This run uses the ASAP7 PDK with modified .lib files. The gates' delay, capacitance and power values were changed, so the results differ from those of the original ASAP7. The other PDK files (.lef, .gds, wire RC) are unchanged.

===== src/rtl/control_sequencer.sv =====
// Hard-wired control unit. Sequences fetch (T0..T2) and execute (T3..T6) steps
// and decodes Moore-style datapath strobes from the state and latched opcode.
module control_sequencer (
   input  logic        clock,
   input  logic        clear,
   input  logic [31:0] IR,
   input  logic        Stop,
   output logic        PCout,
   output logic        IncPC,
   output logic        PCin,
   output logic        MARin,
   output logic        Zin,
   output logic        Zlowout,
   output logic        Zhighout,
   output logic        Read,
   output logic        MDRin,
   output logic        MDRout,
   output logic        IRin,
   output logic        Yin,
   output logic        LOin,
   output logic        HIin,
   output logic        Gra,
   output logic        Grb,
   output logic        Grc,
   output logic        Rin,
   output logic        Rout,
   output logic [4:0]  ALUop,
   output logic        Run
);

   typedef enum logic [3:0] {
      S_RST, S_T0, S_T1, S_T2, S_T3, S_T4, S_T5, S_T6, S_HALT
   } state_t;

   localparam logic [4:0] OP_ADD  = 5'b00011;
   localparam logic [4:0] OP_OR   = 5'b01010;
   localparam logic [4:0] OP_MUL  = 5'b01110;
   localparam logic [4:0] OP_DIV  = 5'b01111;
   localparam logic [4:0] OP_NEG  = 5'b10000;
   localparam logic [4:0] OP_NOT  = 5'b10001;
   localparam logic [4:0] OP_HALT = 5'b11001;

   state_t     state_q, state_d;
   logic [4:0] opcode_q, opcode_d;
   logic       eoi;
   logic       unused_ir_bits;

   assign unused_ir_bits = ^IR[26:0];

   function automatic logic is_binop(input logic [4:0] op);
      return (op >= OP_ADD) && (op <= OP_OR);
   endfunction

   function automatic logic is_muldiv(input logic [4:0] op);
      return (op == OP_MUL) || (op == OP_DIV);
   endfunction

   function automatic logic is_unary(input logic [4:0] op);
      return (op == OP_NEG) || (op == OP_NOT);
   endfunction

   always_ff @(posedge clock or negedge clear) begin
      if (!clear) begin
         state_q  <= S_RST;
         opcode_q <= 5'd0;
      end else begin
         state_q  <= state_d;
         opcode_q <= opcode_d;
      end
   end

   // The T2 branch looks at IR directly because the opcode is latched on that same edge.
   always_comb begin
      state_d  = state_q;
      opcode_d = opcode_q;
      eoi      = 1'b0;
      case (state_q)
         S_RST:  state_d = S_T0;
         S_T0:   state_d = S_T1;
         S_T1:   state_d = S_T2;
         S_T2: begin
            opcode_d = IR[31:27];
            if (IR[31:27] == OP_HALT)
               state_d = S_HALT;
            else if (is_binop(IR[31:27]) || is_muldiv(IR[31:27]) || is_unary(IR[31:27]))
               state_d = S_T3;
            else
               eoi = 1'b1;
         end
         S_T3:   state_d = S_T4;
         S_T4: begin
            if (is_unary(opcode_q)) eoi = 1'b1;
            else                    state_d = S_T5;
         end
         S_T5: begin
            if (is_muldiv(opcode_q)) state_d = S_T6;
            else                     eoi = 1'b1;
         end
         S_T6:   eoi = 1'b1;
         S_HALT: state_d = S_HALT;
         default: state_d = S_RST;
      endcase
      if (eoi) state_d = Stop ? S_HALT : S_T0;
   end

   always_comb begin
      PCout    = 1'b0;
      IncPC    = 1'b0;
      PCin     = 1'b0;
      MARin    = 1'b0;
      Zin      = 1'b0;
      Zlowout  = 1'b0;
      Zhighout = 1'b0;
      Read     = 1'b0;
      MDRin    = 1'b0;
      MDRout   = 1'b0;
      IRin     = 1'b0;
      Yin      = 1'b0;
      LOin     = 1'b0;
      HIin     = 1'b0;
      Gra      = 1'b0;
      Grb      = 1'b0;
      Grc      = 1'b0;
      Rin      = 1'b0;
      Rout     = 1'b0;
      ALUop    = 5'd0;
      Run      = (state_q != S_RST) && (state_q != S_HALT);
      case (state_q)
         S_T0: begin
            PCout = 1'b1; IncPC = 1'b1; Zin = 1'b1; MARin = 1'b1;
         end
         S_T1: begin
            Zlowout = 1'b1; PCin = 1'b1; Read = 1'b1; MDRin = 1'b1;
         end
         S_T2: begin
            MDRout = 1'b1; IRin = 1'b1;
         end
         S_T3: begin
            Grb = 1'b1; Rout = 1'b1;
            if (is_unary(opcode_q)) begin
               Zin = 1'b1; ALUop = opcode_q;
            end else begin
               Yin = 1'b1;
            end
         end
         S_T4: begin
            if (is_unary(opcode_q)) begin
               Zlowout = 1'b1; Gra = 1'b1; Rin = 1'b1;
            end else begin
               Grc = 1'b1; Rout = 1'b1; Zin = 1'b1; ALUop = opcode_q;
            end
         end
         S_T5: begin
            Zlowout = 1'b1;
            if (is_muldiv(opcode_q)) LOin = 1'b1;
            else begin
               Gra = 1'b1; Rin = 1'b1;
            end
         end
         S_T6: begin
            Zhighout = 1'b1; HIin = 1'b1;
         end
         default: ;
      endcase
   end

endmodule


===== config.mk =====
export PLATFORM = asap7
export DESIGN_NAME = control_sequencer
export DESIGN_NICKNAME = d
export VERILOG_FILES = /design/src/rtl/control_sequencer.sv
export SDC_FILE = /design/constraint.sdc
export NUM_CORES = 1
export LEC_CHECK = 0
export CAP_MARGIN = 40
export CORE_ASPECT_RATIO = 1.25
export CORE_MARGIN = 0.75
export CORE_UTILIZATION = 54
export CORNER = TC
export DETAILED_ROUTE_END_ITERATION = 8
export DONT_BUFFER_PORTS = 1
export GPL_TIMING_DRIVEN = 0
export PLACE_DENSITY = 0.72
export SLEW_MARGIN = 20
export SYNTH_ARGS = -nofsm -noshare
export SYNTH_HDL_FRONTEND = slang
export SYNTH_SLANG_ARGS = --single-unit
export TC_NLDM_LIB_FILES = /design/modified/asap7sc7p5t_AO_RVT_TT_nldm_211120.lib /design/modified/asap7sc7p5t_INVBUF_RVT_TT_nldm_220122.lib /design/modified/asap7sc7p5t_OA_RVT_TT_nldm_211120.lib /design/modified/asap7sc7p5t_SIMPLE_RVT_TT_nldm_211120.lib /design/modified/asap7sc7p5t_SEQ_RVT_TT_nldm_220123.lib

===== constraint.sdc =====
# times in ps, capacitances in fF
create_clock -name clock -period 600 [get_ports clock]
set_input_delay 30 -clock clock [delete_from_list [all_inputs] [get_ports clock]]
set_output_delay 30 -clock clock [all_outputs]
set_load 10 [all_outputs]

===== asap7_excerpts/config.mk =====
# Excerpt of asap7/config.mk
# The design's config.mk overrides what is set with ?=.
export DONT_USE_CELLS          = *x1p*_ASAP7* *xp*_ASAP7*
export DONT_USE_CELLS          += SDF* ICG*
export IO_PLACER_H             ?= M4
export IO_PLACER_V             ?= M5
export PLACE_DENSITY ?= 0.60
export MIN_ROUTING_LAYER       ?= M2
export MIN_CLK_ROUTING_LAYER   ?= M4
export MAX_ROUTING_LAYER       ?= M7

===== asap7_excerpts/tech.lef =====
# Excerpt of asap7/lef/asap7_tech_1x_201209.lef
LAYER M2
  TYPE ROUTING ;
  DIRECTION HORIZONTAL ;
  WIDTH 0.018 ;
  PITCH 0.045 0.036 ;
END M2
LAYER M3
  TYPE ROUTING ;
  DIRECTION VERTICAL ;
  PITCH 0.036 ;
  WIDTH 0.018 ;
END M3
LAYER M4
  TYPE ROUTING ;
  DIRECTION HORIZONTAL ;
  PITCH 0.048 ;
  WIDTH 0.024 ;
END M4
LAYER M5
  TYPE ROUTING ;
  DIRECTION VERTICAL ;
  PITCH 0.048 ;
  WIDTH 0.024 ;
END M5
LAYER M6
  TYPE ROUTING ;
  DIRECTION HORIZONTAL ;
  PITCH 0.064 ;
  WIDTH 0.032 ;
END M6
LAYER M7
  TYPE ROUTING ;
  DIRECTION VERTICAL ;
  PITCH 0.064 ;
  WIDTH 0.032 ;
  TYPE ROUTING ;
  DIRECTION VERTICAL ;
END M7
# Excerpt of asap7/lef/asap7sc7p5t_28_R_1x_220121a.lef
SITE asap7sc7p5t
  CLASS CORE ;
  SIZE 0.054 BY 0.270 ;
END asap7sc7p5t

===== asap7_excerpts/setRC.tcl =====
# Excerpt of asap7/setRC.tcl
# kohm/um and fF/um, for estimates until the routed wires are extracted.
set_layer_rc -layer M2 -resistance 4.62311E-02 -capacitance 1.84542E-01
set_layer_rc -layer M3 -resistance 3.63251E-02 -capacitance 1.53955E-01
set_layer_rc -layer M4 -resistance 2.03083E-02 -capacitance 1.89434E-01
set_layer_rc -layer M5 -resistance 1.93005E-02 -capacitance 1.71593E-01
set_layer_rc -layer M6 -resistance 1.18619E-02 -capacitance 1.76146E-01
set_layer_rc -layer M7 -resistance 1.25311E-02 -capacitance 1.47030E-01
set_wire_rc -signal -resistance 3.23151E-02 -capacitance 1.73323E-01
set_wire_rc -clock -resistance 5.13971E-02 -capacitance 1.44549E-01

===== asap7_excerpts/modified/cells.lib =====
/* Modified .lib (not the original ASAP7 values) */
/* Excerpt of the modified library that the flow read. Cells: for some kinds of gate, the type with
   the most instances after synthesis of run 1. Some cells of the worst setup path after synthesis
   of run 1 are included. Delay tables are given for some arcs of that path, cut to the rows and
   columns near its slews and loads. The other tables are samples, cut to their first index points.
   All files have the units and conditions of the first. Everything else is left out. */
/* /design/modified/asap7sc7p5t_AO_RVT_TT_nldm_211120.lib (modified) */
library (asap7sc7p5t_AO_RVT_TT_nldm_211120) {
  delay_model : table_lookup;
  capacitive_load_unit (1,ff);
  leakage_power_unit : "1pW";
  time_unit : "1ps";
  voltage_unit : "1V";
  nom_voltage : 0.7;
  lu_table_template (delay_template_7x7_x1) {
    variable_1 : input_net_transition;
    variable_2 : total_output_net_capacitance;
  }
  cell (AO21x1_ASAP7_75t_R) {
    area : 0.08748;
    leakage_power () {
      value : 138.32;
    }
    pin (Y) {
      direction : output;
      function : "(A1 * A2) + (B)";
      max_capacitance : 46.08;
    }
    pin (A1) {
      direction : input;
      capacitance : 0.66723;
    }
    pin (A2) {
      direction : input;
      capacitance : 0.684024;
    }
    pin (B) {
      direction : input;
      capacitance : 0.684884;
    }
  }
  cell (AOI21x1_ASAP7_75t_R) {
    area : 0.11664;
    pin (Y) {
      direction : output;
      function : "(!A1 * !B) + (!A2 * !B)";
      max_capacitance : 23.04;
      timing () {
        related_pin : "A2";
        timing_sense : negative_unate;
        timing_type : combinational;
        cell_fall (delay_template_7x7_x1) {
          index_1 ("80, 160");
          index_2 ("1.44, 2.88, 5.76, 11.52");
          values ( \
            "24.6129, 31.8372, 43.9286, 64.5153", \
            "31.6955, 41.3991, 57.0798, 82.0292" \
          );
        }
      }
    }
    pin (A1) {
      direction : input;
      capacitance : 1.33502;
    }
    pin (A2) {
      direction : input;
      capacitance : 1.15595;
    }
    pin (B) {
      direction : input;
      capacitance : 1.36124;
    }
  }
}
/* /design/modified/asap7sc7p5t_INVBUF_RVT_TT_nldm_220122.lib (modified) */
library (asap7sc7p5t_INVBUF_RVT_TT_nldm_211120) {
  lu_table_template (delay_template_7x7_x1) {
    variable_1 : input_net_transition;
    variable_2 : total_output_net_capacitance;
  }
  cell (BUFx2_ASAP7_75t_R) {
    area : 0.0729;
    leakage_power () {
      value : 144.612;
    }
    pin (Y) {
      direction : output;
      function : "A";
      max_capacitance : 92.16;
      timing () {
        related_pin : "A";
        timing_sense : positive_unate;
        timing_type : combinational;
        cell_rise (delay_template_7x7_x1) {
          index_1 ("5, 10, 20");
          index_2 ("1.44, 2.88");
          values ( \
            "13.1971, 15.7809", \
            "14.5824, 17.1119", \
            "17.0999, 19.6466" \
          );
        }
      }
    }
    pin (A) {
      direction : input;
      capacitance : 0.55565;
    }
  }
  cell (INVx1_ASAP7_75t_R) {
    area : 0.04374;
    leakage_power () {
      value : 51.6704;
    }
    pin (Y) {
      direction : output;
      function : "!A";
      max_capacitance : 46.08;
    }
    pin (A) {
      direction : input;
      capacitance : 0.644725;
    }
  }
  cell (INVx2_ASAP7_75t_R) {
    area : 0.05832;
    pin (Y) {
      direction : output;
      function : "!A";
      max_capacitance : 92.16;
      timing () {
        related_pin : "A";
        timing_sense : negative_unate;
        timing_type : combinational;
        cell_rise (delay_template_7x7_x1) {
          index_1 ("40, 80");
          index_2 ("2.88, 5.76");
          values ( \
            "25.9077, 35.8764", \
            "35.143, 49.1494" \
          );
        }
      }
    }
    pin (A) {
      direction : input;
      capacitance : 1.24052;
    }
  }
}
/* /design/modified/asap7sc7p5t_OA_RVT_TT_nldm_211120.lib (modified) */
library (asap7sc7p5t_OA_RVT_TT_nldm_211120) {
  lu_table_template (delay_template_7x7_x1) {
    variable_1 : input_net_transition;
    variable_2 : total_output_net_capacitance;
  }
  cell (OA21x2_ASAP7_75t_R) {
    area : 0.10206;
    leakage_power () {
      value : 120.919;
    }
    pin (Y) {
      direction : output;
      function : "(A1 * B) + (A2 * B)";
      max_capacitance : 92.16;
      timing () {
        related_pin : "A1";
        timing_sense : positive_unate;
        timing_type : combinational;
        cell_rise (delay_template_7x7_x1) {
          index_1 ("5, 10, 20");
          index_2 ("1.44, 2.88");
          values ( \
            "22.297, 26.1955", \
            "23.9047, 27.8005", \
            "27.404, 31.2406" \
          );
        }
      }
    }
    pin (A1) {
      direction : input;
      capacitance : 0.64898;
    }
    pin (A2) {
      direction : input;
      capacitance : 0.684322;
    }
    pin (B) {
      direction : input;
      capacitance : 0.670005;
    }
  }
}
/* /design/modified/asap7sc7p5t_SIMPLE_RVT_TT_nldm_211120.lib (modified) */
library (asap7sc7p5t_SIMPLE_RVT_TT_nldm_211120) {
  lu_table_template (delay_template_7x7_x1) {
    variable_1 : input_net_transition;
    variable_2 : total_output_net_capacitance;
  }
  power_lut_template (power_template_7x7_x1) {
    variable_1 : input_transition_time;
    variable_2 : total_output_net_capacitance;
  }
  cell (AND3x1_ASAP7_75t_R) {
    area : 0.08748;
    leakage_power () {
      value : 90.684;
    }
    pin (Y) {
      direction : output;
      function : "(A * B * C)";
      max_capacitance : 46.08;
      timing () {
        related_pin : "C";
        timing_sense : positive_unate;
        timing_type : combinational;
        cell_rise (delay_template_7x7_x1) {
          index_1 ("10, 20, 40");
          index_2 ("11.52, 23.04, 46.08");
          values ( \
            "71.9375, 119.194, 213.539", \
            "73.7203, 120.972, 215.325", \
            "77.0202, 124.269, 218.623" \
          );
        }
      }
      internal_power () {
        related_pin : "C";
        rise_power (power_template_7x7_x1) {
          index_1 ("5, 10, 20");
          index_2 ("0.72, 1.44");
          values ( \
            "0.0576899, 0.0602064", \
            "0.0557928, 0.058194", \
            "0.052996, 0.0551746" \
          );
        }
      }
    }
    pin (A) {
      direction : input;
      capacitance : 0.772579;
    }
    pin (B) {
      direction : input;
      capacitance : 0.72445;
    }
    pin (C) {
      direction : input;
      capacitance : 0.7235;
    }
  }
  cell (NAND2x1_ASAP7_75t_R) {
    area : 0.08748;
    leakage_power () {
      value : 107.658;
    }
    pin (Y) {
      direction : output;
      function : "(!A) + (!B)";
      max_capacitance : 46.08;
      timing () {
        related_pin : "B";
        timing_sense : negative_unate;
        timing_type : combinational;
        cell_rise (delay_template_7x7_x1) {
          index_1 ("40, 80");
          index_2 ("5.76, 11.52");
          values ( \
            "35.5438, 54.9115", \
            "47.5001, 67.4806" \
          );
        }
      }
    }
    pin (A) {
      direction : input;
      capacitance : 1.15851;
    }
    pin (B) {
      direction : input;
      capacitance : 1.15869;
    }
  }
  cell (NOR2x1_ASAP7_75t_R) {
    area : 0.08748;
    leakage_power () {
      value : 110.785;
    }
    pin (Y) {
      direction : output;
      function : "(!A * !B)";
      max_capacitance : 46.08;
      timing () {
        related_pin : "A";
        timing_sense : negative_unate;
        timing_type : combinational;
        cell_rise (delay_template_7x7_x1) {
          index_1 ("5, 10, 20");
          index_2 ("0.72, 1.44, 2.88");
          values ( \
            "7.02708, 9.15136, 13.3362", \
            "8.16553, 10.3066, 14.5132", \
            "9.97305, 12.3555, 16.5847" \
          );
        }
      }
      internal_power () {
        related_pin : "B";
        rise_power (power_template_7x7_x1) {
          index_1 ("5, 10, 20");
          index_2 ("0.72, 1.44, 2.88");
          values ( \
            "0.132287, 0.13488, 0.136743", \
            "0.128093, 0.132082, 0.133189", \
            "0.125213, 0.127339, 0.129701" \
          );
        }
      }
    }
    pin (A) {
      direction : input;
      capacitance : 1.0314;
    }
    pin (B) {
      direction : input;
      capacitance : 1.0477;
    }
  }
  cell (OR4x1_ASAP7_75t_R) {
    area : 0.10206;
    leakage_power () {
      value : 102.151;
    }
    pin (Y) {
      direction : output;
      function : "(A) + (B) + (C) + (D)";
      max_capacitance : 46.08;
      timing () {
        related_pin : "A";
        timing_sense : positive_unate;
        timing_type : combinational;
        cell_rise (delay_template_7x7_x1) {
          index_1 ("5, 10");
          index_2 ("0.72, 1.44, 2.88");
          values ( \
            "17.6804, 21.6965, 29.3246", \
            "19.9007, 23.8978, 31.533" \
          );
        }
      }
    }
    pin (A) {
      direction : input;
      capacitance : 0.828683;
    }
    pin (B) {
      direction : input;
      capacitance : 0.767078;
    }
    pin (C) {
      direction : input;
      capacitance : 0.76141;
    }
    pin (D) {
      direction : input;
      capacitance : 0.788452;
    }
  }
  cell (TIEHIx1_ASAP7_75t_R) {
    area : 0.04374;
    leakage_power () {
      value : 0.815455;
    }
    pin (H) {
      direction : output;
      function : "1";
    }
  }
}
/* /design/modified/asap7sc7p5t_SEQ_RVT_TT_nldm_220123.lib (modified) */
library (asap7sc7p5t_SEQ_RVT_TT_nldm_220123) {
  lu_table_template (delay_template_7x7) {
    variable_1 : input_net_transition;
    variable_2 : total_output_net_capacitance;
  }
  power_lut_template (passive_power_template_7x1) {
    variable_1 : input_transition_time;
  }
  cell (DFFASRHQNx1_ASAP7_75t_R) {
    area : 0.37908;
    leakage_power () {
      value : 409.748;
    }
    pin (QN) {
      direction : output;
      function : "IQN";
      max_capacitance : 46.08;
      timing () {
        related_pin : "CLK";
        timing_sense : non_unate;
        timing_type : rising_edge;
        cell_fall (delay_template_7x7) {
          index_1 ("5, 10, 20");
          index_2 ("2.88, 5.76");
          values ( \
            "76.6264, 91.9356", \
            "78.5978, 93.9069", \
            "82.4291, 97.741" \
          );
        }
      }
    }
    pin (CLK) {
      direction : input;
      capacitance : 0.606398;
      internal_power () {
        when : "(!D * !RESETN * !SETN * !QN)";
        rise_power (passive_power_template_7x1) {
          index_1 ("5, 10");
          values ( \
            "0.19492, 0.192799" \
          );
        }
      }
    }
    pin (D) {
      direction : input;
      capacitance : 0.735799;
    }
    pin (RESETN) {
      direction : input;
      capacitance : 0.969125;
    }
    pin (SETN) {
      direction : input;
      capacitance : 1.41408;
    }
    ff (IQN,IQNN) {
      clear : "!SETN";
      clocked_on : "CLK";
      next_state : "!D";
      preset : "!RESETN";
    }
  }
}

# results with the modified .lib
# == The excerpt's cells in the synthesized netlist of run 1 ==
# synth_cells_by_type
cell,n,total_area_um2
NOR2x1,12,1.050
AND3x1,10,0.875
INVx1,10,0.437
DFFASRHQNx1,9,3.412
BUFx2,7,0.510
OR4x1,5,0.510
AO21x1,5,0.437
INVx2,5,0.292
NAND2x1,4,0.350
AOI21x1,3,0.350
OA21x2,3,0.306
TIEHIx1,1,0.044
other types (15),24,2.639
total,98,11.212

# == Cell delays on the worst setup path before layout of run 1 ==
# No wires, ideal clock.
# synth_launch
kind,register to output
launch_clock_arrival_ps,0.0
# synth_arcs
cell,pins,edges,input_transition_ps,load_fF,cell_delay_ps
DFFASRHQNx1,CLK -> QN,rise -> fall,0.0,5.02,86.1
INVx2,A -> Y,fall -> rise,59.0,4.91,38.7
AND2x2,A -> Y,rise -> rise,45.3,4.44,36.3
AND3x1,C -> Y,rise -> rise,27.1,12.52,79.0
AOI21x1,A2 -> Y,rise -> fall,117.9,3.25,38.1
NAND2x1,B -> Y,fall -> rise,47.0,10.00,52.0
# synth_capture
arrival_time_ps,330.1
t_required_ps,570.0
slack_ps,239.9

# results with the modified .lib
==> out/metrics.cfg, run 1 <==
[status]
run_status = finished clean

[logic_synthesis]
syn-cell-area_sq_um = 11.2
synth_ff_type = DFFASRHQNx1
syn_avg_cell_area_sq_um = 0.114
synth_xor_xnor_area_share_pct = 0
synth_compound_area_share_pct = 17.6
synthSimpleGateAreaFrac_pct = 37.2
synth_area_leader_cell = DFFASRHQNx1
netlist_top_cells_count = 12 x NOR2x1, 10 x AND3x1, 10 x INVx1
ys_ff_latch = 9
ys_warn_count = 1
yosys-top-cells-area = DFFASRHQNx1 30%, NOR2x1 9.4%, AND3x1 7.8%, AND2x2 4.7%, BUFx2 4.6%
synthArstFlopShare_pct = 100
yosysUniqueCellTypes = 27
synth_comb_area_leader = simple AND/OR/NAND/NOR gates
synth.yosys.seq_area_share_pct = 30.4
syn_inst = 98
synth_top_cell_area_share_pct = 30.4
synth_adder_area_share_pct = 0
yosysMostFrequentCell = NOR2x1

[pwr]
cellLeakagePower_nw = 10.4
cellPowerDensity_nw_per_um2 = 13800
finalPower_w = 0.000180
ir_drop_mv = 4.18

[timing]
slew_headroom_pct = 59.8
rsz0062_at_grt = no
finalCritPeriodShare_pct = 69.9
worst_slew_pin_slew_ps = 129
hold_violations = 0
maxSlewViolCount = 0
post-route-min-period_ps = 420
fin_skew_ps = 1.95
setup_viol = 0
setup_tns_ps = 0
max_freq_mhz = 2380

[detailed_routing]
wire_per_inst_um = 1.42
drt_wl_total_um = 212
vias = 890
drc_errors = 0
detail-route-antenna-nets = 0
firstDrtPassIters = 2
drt_first_iter_violations = 8
via_per_inst = 5.97

[critical_path]
crit_path_end_kind = output pin
cpPeakStageDelay_ps = 98
crit_buf_inv = 1
worstPathArrival_ps = 390
crit_chain = INVx2, AND2x2, AND3x1, AOI21x1, NAND2x1
cp_top_family = simple AND/OR/NAND/NOR gates
cp.required_ps = 570
critPathLaunchType = register
crit_slowest_cell = DFFASRHQNx1
worstSetupPathType = reg2out
path_max_fanout = 6

[floorplan]
die_y_um = 6.59
coreArea_sq_um = 19.7
fp.dieW_um = 5.58
start_util_pct = 57.0
die_area_sq_um = 36.8
row_count = 18
io_pins = 60

[final_layout]
register_area_sq_um = 3.41
diodes = 0
fin_util_pct = 66.5
drive_above_1_share_pct = 33.6
multi_input_area_sq_um = 6.14
syn_to_final_growth_pct = 16.8
final_nets = 149
fillerInstances = 128
instances_no_fill = 149

[placed_design]
place_inst = 142
gp_congestion = 0.501
io_buffers = 0
hpwl_um = 170

[global_routing]
track_usage_pct = 7.57
grt_pass1_wl_um = 339
grt_max_degree = 12
first_global_vias = 811
gr-total-overflow = 0

[worst_hold_path]
hp-class = in2reg

[clock_tree]
cts_made_buffers = 3
cts.sinks = 9
cts_tree = built
cts.path.max_buffers = 2
cts_resized = 0
htreeDepth = 1
clkTransAtPathRegs_ps = 16
cts_root_buf = BUFx2
clock_latency_ps = 31

[flow_run]
drv_cap = 0

[kinds of logic after synthesis]
group | after synthesis
and+or+nand+nor | 45
DFF | 9
AOI/OAI and AO/OA | 18
other | 1
buffers and inverters | 25
[report_power, final]
group | internal [W] | switching [W]
Combinational | 0.0000277 | 0.000105
Sequential | 0.0000219 | 0.0000145
Clock | 0.00000359 | 0.00000738
[worst reg2reg max path: stages (launching register included)]
cell and delay (ps):
DFFASRHQNx1 96, INVx2 41, OR4x2 83, INVx2 22, BUFx6f 23, OA211x2 33, AO221x2 25
[worst paths after layout]
check | startpoint | endpoint | slack (ps) | cells after the start
max | state_q[2] | Zin | 180 | 5
min | IR[31] | opcode_q[4] | 4 | 1
max reg2reg | state_q[2] | state_q[0] | 258 | 6
min reg2reg | opcode_q[0] | opcode_q[0] | 82 | 2
max in group asynchronous | clear | opcode_q[3] | 573 | 3
min in group asynchronous | clear | state_q[2] | 11 | 3
[cells in the final DEF (no fill, tap or decap)]
master,synthesis,final
OA21x2,3,3
BUFx2,7,13
INVx2,5,5
INVx4,1,1
NOR2x1,12,12
AO22x1,1,1
OR4x1,5,5
AO221x2,1,1
OR5x1,1,1
OR3x1,1,1
AND4x2,1,1
DFFASRHQNx1,9,9
NAND2x1,4,4
INVx1,10,11
AO32x1,2,2
AND2x2,6,6
OA211x2,2,2
AND3x1,10,10
OR2x2,1,1
OR2x4,1,1
AND4x1,1,1
TIEHIx1,1,9
OR4x2,2,2
BUFx6f,2,2
AO21x1,5,5
OAI21x1,1,1
AOI21x1,3,3
[state kept, by name, indices dropped and copies added, names as in the netlist]
| signal | count |
|---|---|
| state_q | 4 |
| opcode_q | 5 |
[layout make-up]
cell class | count | area share, %
inverter | 16 | 6.24
sequential | 9 | 26.1
tap | 36 | 8.02
multi-input combinational | 63 | 46.9
buffer | 9 | 6.12
timing repair buffer | 3 | 1.67
clock buffer | 3 | 1.67
clock inverter | 1 | 0.334
tie | 9 | 3.01
[layer usage]
metal,share of wire [%],vias to the layer above,routed length (um),track usage (%)
M1,-,347,-,-
M2,34,460,72,14.7
M3,45,69,96,14.3
M4,15,14,32,3.76
M5,5.2,0,11,4.84
M6,0,0,0,0
M7,0,-,0,0
[through the flow]
stage / setup slack [ps] / area (sq um) / hold slack, ps
after floorplan: 240 / 11.6 / 5.87
after global placement: 224 / 12.6 / 6.00
after detailed placement: 222 / 12.6 / 5.98
after CTS: 183 / 13.1 / 3.68
after global routing: 173 / 13.1 / 1.84
final: 180 / 13.1 / 4.23
[what timing repair did]
item | CTS | global route
hold endpoints to repair | 9 | 0
setup buffers | 0 | 0
hold buffers | 3 | 0
Power figures use the tool's default switching activity.
==> run 2: changes to the inputs <==
- ABC_AREA: not set -> 1
- clock period: 600 -> 397 ps (I/O delays scaled with it)
# results with the modified .lib
==> run 2 against run 1 <==
Net effect: first-iteration DRC count increased by 25%; largest power group unchanged; register-to-register slack got worse by 120 ps; flip-flop and latch count unchanged; critical path type unchanged; synthesized cell count increased by 14%; total power increased by 74%; count of clock-buffer cells in the layout unchanged; clock skew increased by 0.094 ps; combinational power increased by 86%; sequential power increased by 35%; highest routed layer unchanged.
==> out/metrics.cfg, run 2 <==
[timing]
setup_tns_ps = 0  ; unchanged
rsz0062_at_grt = no
worst_hold_slack_ps = 0.441  ; -3.79 ps
hold_violations = 0  ; unchanged
worst_slew_pin_slew_ps = 130  ; +1.40 ps
post-route-min-period_ps = 331
setup_viol = 0  ; unchanged
fin_skew_ps = 2.04  ; +0.0943 ps
maxSlewViolCount = 0  ; unchanged
slew_headroom_pct = 59.4  ; -0.44 points
finalCritPeriodShare_pct = 83.5
max_freq_mhz = 3020

[clock_tree]
cts.path.max_buffers = 2  ; unchanged
cts_made_buffers = 3  ; unchanged
cts_tree = built
hold_buffers = 8  ; +5
htreeDepth = 1  ; unchanged
cts_root_buf = BUFx2
clkTransAtPathRegs_ps = 16  ; about the same
clock_latency_ps = 30  ; about the same
cts_resized = 0  ; unchanged
cts_setup_buffers = 0  ; unchanged
cts.sinks = 9  ; unchanged

[floorplan]
die_area_sq_um = 41.9  ; +14%
coreArea_sq_um = 23.9  ; +21%
row_count = 20  ; +2
fp.dieW_um = 5.94  ; +6.6%
die_y_um = 7.05  ; +7.0%
start_util_pct = 55.7  ; -1.2 points
io_pins = 60  ; unchanged

[detailed_routing]
drt_first_iter_violations = 10  ; +2
wire_per_inst_um = 1.23  ; -14%
detail-route-antenna-nets = 0  ; unchanged
vias = 882  ; -0.90%
via_per_inst = 5.13  ; -14%
drt_wl_total_um = 211  ; -0.47%
drc_errors = 0  ; unchanged
firstDrtPassIters = 2  ; unchanged

[placed_design]
place_inst = 160  ; +13%
io_buffers = 0  ; unchanged
hpwl_um = 174  ; +2.6%
gp_congestion = 0.475  ; -5.2%

[logic_synthesis]
netlist_top_cells_count = 26 x NOR2x1, 19 x NAND2x1, 9 x DFFASRHQNx1, 9 x INVx1, 8 x BUFx2
synthArstFlopShare_pct = 100  ; unchanged
ys_warn_count = 1  ; unchanged
synth_ff_type = DFFASRHQNx1
yosysMostFrequentCell = NOR2x1
yosysUniqueCellTypes = 23  ; -15%
syn_avg_cell_area_sq_um = 0.119  ; +4.0%
synth_top_cell_area_share_pct = 25.6  ; -4.8 points
ys_ff_latch = 9  ; unchanged
synth_area_leader_cell = DFFASRHQNx1
synth.yosys.seq_area_share_pct = 25.6  ; -4.8 points
syn_inst = 112  ; +14%
yosys-top-cells-area = DFFASRHQNx1 26%, NOR2x1 17%, NAND2x1 12%, NOR2x2 5.5%, AO21x1 4.6%
syn-cell-area_sq_um = 13.3  ; +19%

[global_routing]
track_usage_pct = 6.85  ; -0.73 points
first_global_vias = 884  ; +9.0%
grt_max_degree = 12  ; unchanged
grt_pass1_wl_um = 364  ; +7.4%
gr-total-overflow = 0  ; unchanged

[final_layout]
drive_above_1_share_pct = 30.3  ; -3.3 points
final_cell_mix = 26 x NOR2x1, 19 x NAND2x1, 19 x BUFx2
fillerInstances = 166  ; +30%
layout_commonest_cell = NOR2x1
final_nets = 168  ; +13%
diodes = 0  ; unchanged
syn_to_final_growth_pct = 17.7
top_register = opcode_q
largest_register_ffs = 5  ; unchanged
instances_no_fill = 172  ; +15%
largestRegisters = opcode_q (5), state_q (4)

[critical_path]
path_max_fanout = 4  ; -2
rr_worst_depth = 7  ; +1
cp.required_ps = 377  ; -193 ps
crit_path_end_kind = output pin
worstPathArrival_ps = 312  ; -78 ps
worstSetupPathType = reg2out
critPathLaunchType = register

[flow_run]
drv_cap = 0  ; unchanged

[status]
run_status = finished clean

[pwr]
cellLeakagePower_nw = 13.3  ; +28%
ir_drop_mv = 9.29  ; +120%
cellPowerDensity_nw_per_um2 = 20000  ; +45%

[worst_hold_path]
hp-class = in2async

-- run 2: cell types whose count changed after synthesis, sizes merged, moves of 7 or more --
cell | before | now
NOR2 | 12 | 31
NAND2 | 4 | 21
OR4 | 7 | 0
AND3 | 10 | 2
-- run 2: metal layers --
metal | vias up | GRT usage (%) | wire (um)
M1 | 358 | - | -
M2 | 454 | 13.5 | 76
M3 | 55 | 13.4 | 96
M4 | 15 | 3.09 | 24
M5 | 0 | 3.78 | 13
M6 | 0 | 0 | 0
M7 | - | 0 | 0
-- run 2: worst max-delay path, stage by stage, from the launching register on --
cell and delay (ps):
DFFASRHQNx1 84, INVx2 28, NAND2x2 21, NOR2x2 16, INVx5 17, NOR2x2 21
AOI21x1 38, OAI21x1 54
-- run 2: cell families (layout without fill, tap and decap cells) --
family                 Yosys count  in the layout  synth area share (%)
AO/OA/AOI/OAI                   12             12                  8.86
flip-flops                       9              9                  25.6
AND/OR/NAND/NOR                 63             63                  48.6
other                            1              9                 0.328
buffers and inverters           27             39                  16.6
-- run 2: stage by stage --
step	instance area, sq um	setup WS (ps)	total power (W)	utilization (%)
global placement	14.8	106	0.000295	62.1
finish	15.7	65.5	0.000313	65.6
floorplan	13.7	118	0.000284	-
CTS	15.7	65.6	0.000315	65.6
detailed placement	14.8	102	0.000297	62.1
global route	15.7	51.3	0.000326	65.6
-- run 2: final timing paths --
check / endpoint / slack [ps] / start
setup / recovery: Zin / 66 / state_q[0]
setup reg to reg: state_q[3] / 143 / state_q[0]
min in group clock: opcode_q[0] / 8 / IR[27]
hold reg to reg: opcode_q[0] / 88 / opcode_q[0]
hold / removal: state_q[2] / 0.4 / clear
max in group asynchronous: opcode_q[1] / 380 / clear
-- run 2: final cells by class --
type	instances	area (sq um)	area share [%]
multi-input combinational	75	7.65	48.8
tap	40	1.17	7.43
tie	9	0.394	2.51
clock buffer	3	0.219	1.39
inverter	15	0.875	5.58
timing repair buffer	8	0.583	3.72
sequential	9	3.41	21.7
buffer	12	1.34	8.55
clock inverter	1	0.0437	0.279
-- run 2: where the power goes --
group | switching [W] | total, W | internal [W]
Sequential | 0.0000165 | 0.0000494 | 0.0000329
Clock | 0.0000107 | 0.0000161 | 0.00000542
Combinational | 0.000198 | 0.000248 | 0.0000497
Total | 0.000225 | 0.000313 | 0.0000880
==> run 3: changes to the inputs <==
- clock period: 397 -> 307 ps (I/O delays scaled with it)
# results with the modified .lib
==> run 3 against run 2 <==
Net effect: combinational power grew 31%; sequential share of layout area down 0.36 points; routed wire length rose by 0.47%; global-route usage increased by 0.13 points; design area grew 1.7%; final cell count up 1.7%; core utilization up 1.1 points.
==> out/metrics.cfg, run 3 (synthesized netlist as in run 2, its figures left out) <==
[clock_tree]
cts_root_buf = BUFx2
cts.sinks = 9  ; unchanged
cts.path.max_buffers = 2  ; unchanged
clkTransAtPathRegs_ps = 16  ; about the same
clock_latency_ps = 30  ; about the same
cts_made_buffers = 3  ; unchanged
cts_tree = built
htreeDepth = 1  ; unchanged

[pwr]
finalPower_w = 0.000409  ; +30%
p_sw_w = 0.000292  ; +30%
intPower_w = 0.000116  ; +32%
swShare_pct = 71.5  ; -0.37 points
combPwrFrac_pct = 79.6  ; +0.5 points
cellLeakagePower_nw = 13.8  ; +3.2%
p_clk_share_pct = 5.1  ; about the same
p_seq_share_pct = 15.3  ; -0.5 points
cellPowerDensity_nw_per_um2 = 25600  ; +28%
ir_drop_mv = 11.9  ; +28%

[final_layout]
fin_area_sq_um = 16.0  ; +1.7%
top_register = opcode_q
diodes = 0  ; unchanged
largest_register_ffs = 5  ; unchanged
final_nets = 171  ; +1.8%
fillerInstances = 163  ; -1.8%
final_cell_mix = 26 x NOR2x1, 20 x BUFx2, 19 x NAND2x1
largestRegisters = opcode_q (5), state_q (4)
drive_above_1_share_pct = 32.6  ; +2.3 points
layout_commonest_cell = NOR2x1
fin_util_pct = 66.7  ; +1.1 points
syn_to_final_growth_pct = 19.7

[critical_path]
cp.required_ps = 292  ; -86 ps
path_max_fanout = 5  ; +1
critPathLaunchType = register
crit_path_end_kind = output pin
worstSetupPathType = reg2out
rr_worst_depth = 8  ; +1
worstPathArrival_ps = 287  ; -24 ps
r2r_start = state_q[2]
rrSetupSlack_ps = 63  ; -80 ps
rr_endpoint = state_q[3]

[timing]
setup_viol = 0  ; unchanged
rsz0062_at_grt = yes
max_freq_mhz = 3300
setup_tns_ps = 0  ; unchanged
slew_headroom_pct = 65.6  ; +6.2 points
post-route-min-period_ps = 303
maxSlewViolCount = 0  ; unchanged
finalCritPeriodShare_pct = 98.6
setup_ws_ps = 4.27  ; -61.3 ps
fin_skew_ps = 2.19  ; +0.149 ps
hold_violations = 0  ; unchanged
worst_slew_pin_slew_ps = 110  ; -19.8 ps

[flow_run]
drv_cap = 0  ; unchanged

[placed_design]
dp_slack_ps = 17.0  ; -85.5 ps
gp_congestion = 0.475  ; unchanged
dpl-instance-area_sq_um = 14.8  ; unchanged
io_buffers = 0  ; unchanged
hpwl_um = 174  ; unchanged

[detailed_routing]
vias = 889  ; +0.79%
wire_per_inst_um = 1.21  ; -1.2%
via_per_inst = 5.08  ; -0.93%
drc_errors = 0  ; unchanged
wl_m2_um = 76  ; unchanged
firstDrtPassIters = 2  ; unchanged
detail-route-antenna-nets = 0  ; unchanged
dr_wl_m3_um = 97  ; +1.0%
drt_wl_total_um = 212  ; +0.47%
drt_first_iter_violations = 7  ; -3
route.m4.wl_um = 27  ; +13%

[floorplan]
start_util_pct = 55.7  ; unchanged
die_area_sq_um = 41.9  ; unchanged
io_pins = 60  ; unchanged
die_y_um = 7.05  ; unchanged
coreArea_sq_um = 23.9  ; unchanged
fp.dieW_um = 5.94  ; unchanged
row_count = 20  ; unchanged

[worst_hold_path]
min_to = opcode_q[0]
min_from = IR[27]
whs_path_depth = 2
hp-class = in2reg

[global_routing]
gr-total-overflow = 0  ; unchanged
grt_max_degree = 12  ; unchanged
first_global_vias = 892  ; +0.90%
track_usage_pct = 6.97  ; +0.13 points
grt_pass1_wl_um = 374  ; +2.7%

[status]
run_status = finished clean

## run 3: power by group through the flow
| stage | combinational (W) | sequential (W) | clock, W |
|---|---|---|---|
| 5_1_grt | 0.000339 | 0.0000639 | 0.0000222 |
| 6_report | 0.000325 | 0.0000626 | 0.0000208 |
| 2_1_floorplan | 0.000305 | 0.0000629 | 0 |
| 3_5_place_dp | 0.000319 | 0.0000645 | 0 |
| 4_1_cts | 0.000326 | 0.0000627 | 0.0000210 |
| 3_3_place_gp | 0.000318 | 0.0000641 | 0 |
## run 3: area by class of cell
class	instances	area (sq um)	area share (%)
buffer	12	1.34	8.41
tap	40	1.17	7.31
timing repair buffer	11	0.831	5.21
clock buffer	3	0.219	1.37
inverter	15	0.889	5.58
multi-input combinational	75	7.65	48.0
sequential	9	3.41	21.4
tie	9	0.394	2.47
clock inverter	1	0.0437	0.274
## run 3: per-layer routing
metal  vias up  global-route usage (%)  share of wire (%)
M7           -                       0                  0
M6           0                       0                  0
M5           0                    3.57                5.2
M4          13                    3.20                 13
M3          60                    13.6                 46
M2         452                    14.0                 36
M1         364                       -                  -
## run 3: how the worst max path moves through the flow
stage          cells past startpoint        from  slack, ps       end
5_1_grt                            8  state_q[0]         -6  ALUop[0]
4_1_cts                            8  state_q[2]         -7       Zin
2_1_floorplan                      7  state_q[0]         32       Zin
3_5_place_dp                       7  state_q[0]         17       Zin
3_3_place_gp                       7  state_q[0]         21       Zin
6_report                           9  state_q[2]          4  ALUop[0]
## run 3: worst max-delay path, cell delays in order, from the launching register on
cell and delay [ps]:
DFFASRHQNx1 78, BUFx12f 22, INVx8 10, NAND2x2 11, NOR2x2 15, INVx5 15, NOR2x2 23, AOI21x1 25
BUFx3 20, NOR2x1 34
## run 3: stage by stage
step	hold slack, ps	std cells
after detailed placement	-8.67	160
after floorplan	-8.78	120
after CTS	3.82	174
after global routing	3.00	175
after global placement	-8.64	160
final	3.74	175
## run 3: timing repair
action	CTS	global route
pin swaps	0	0
gates cloned	0	0
endpoints found under the hold margin	15	0
hold buffers	9	0
setup buffers	1	1
resized for setup	1	0
setup endpoints to repair	5	3
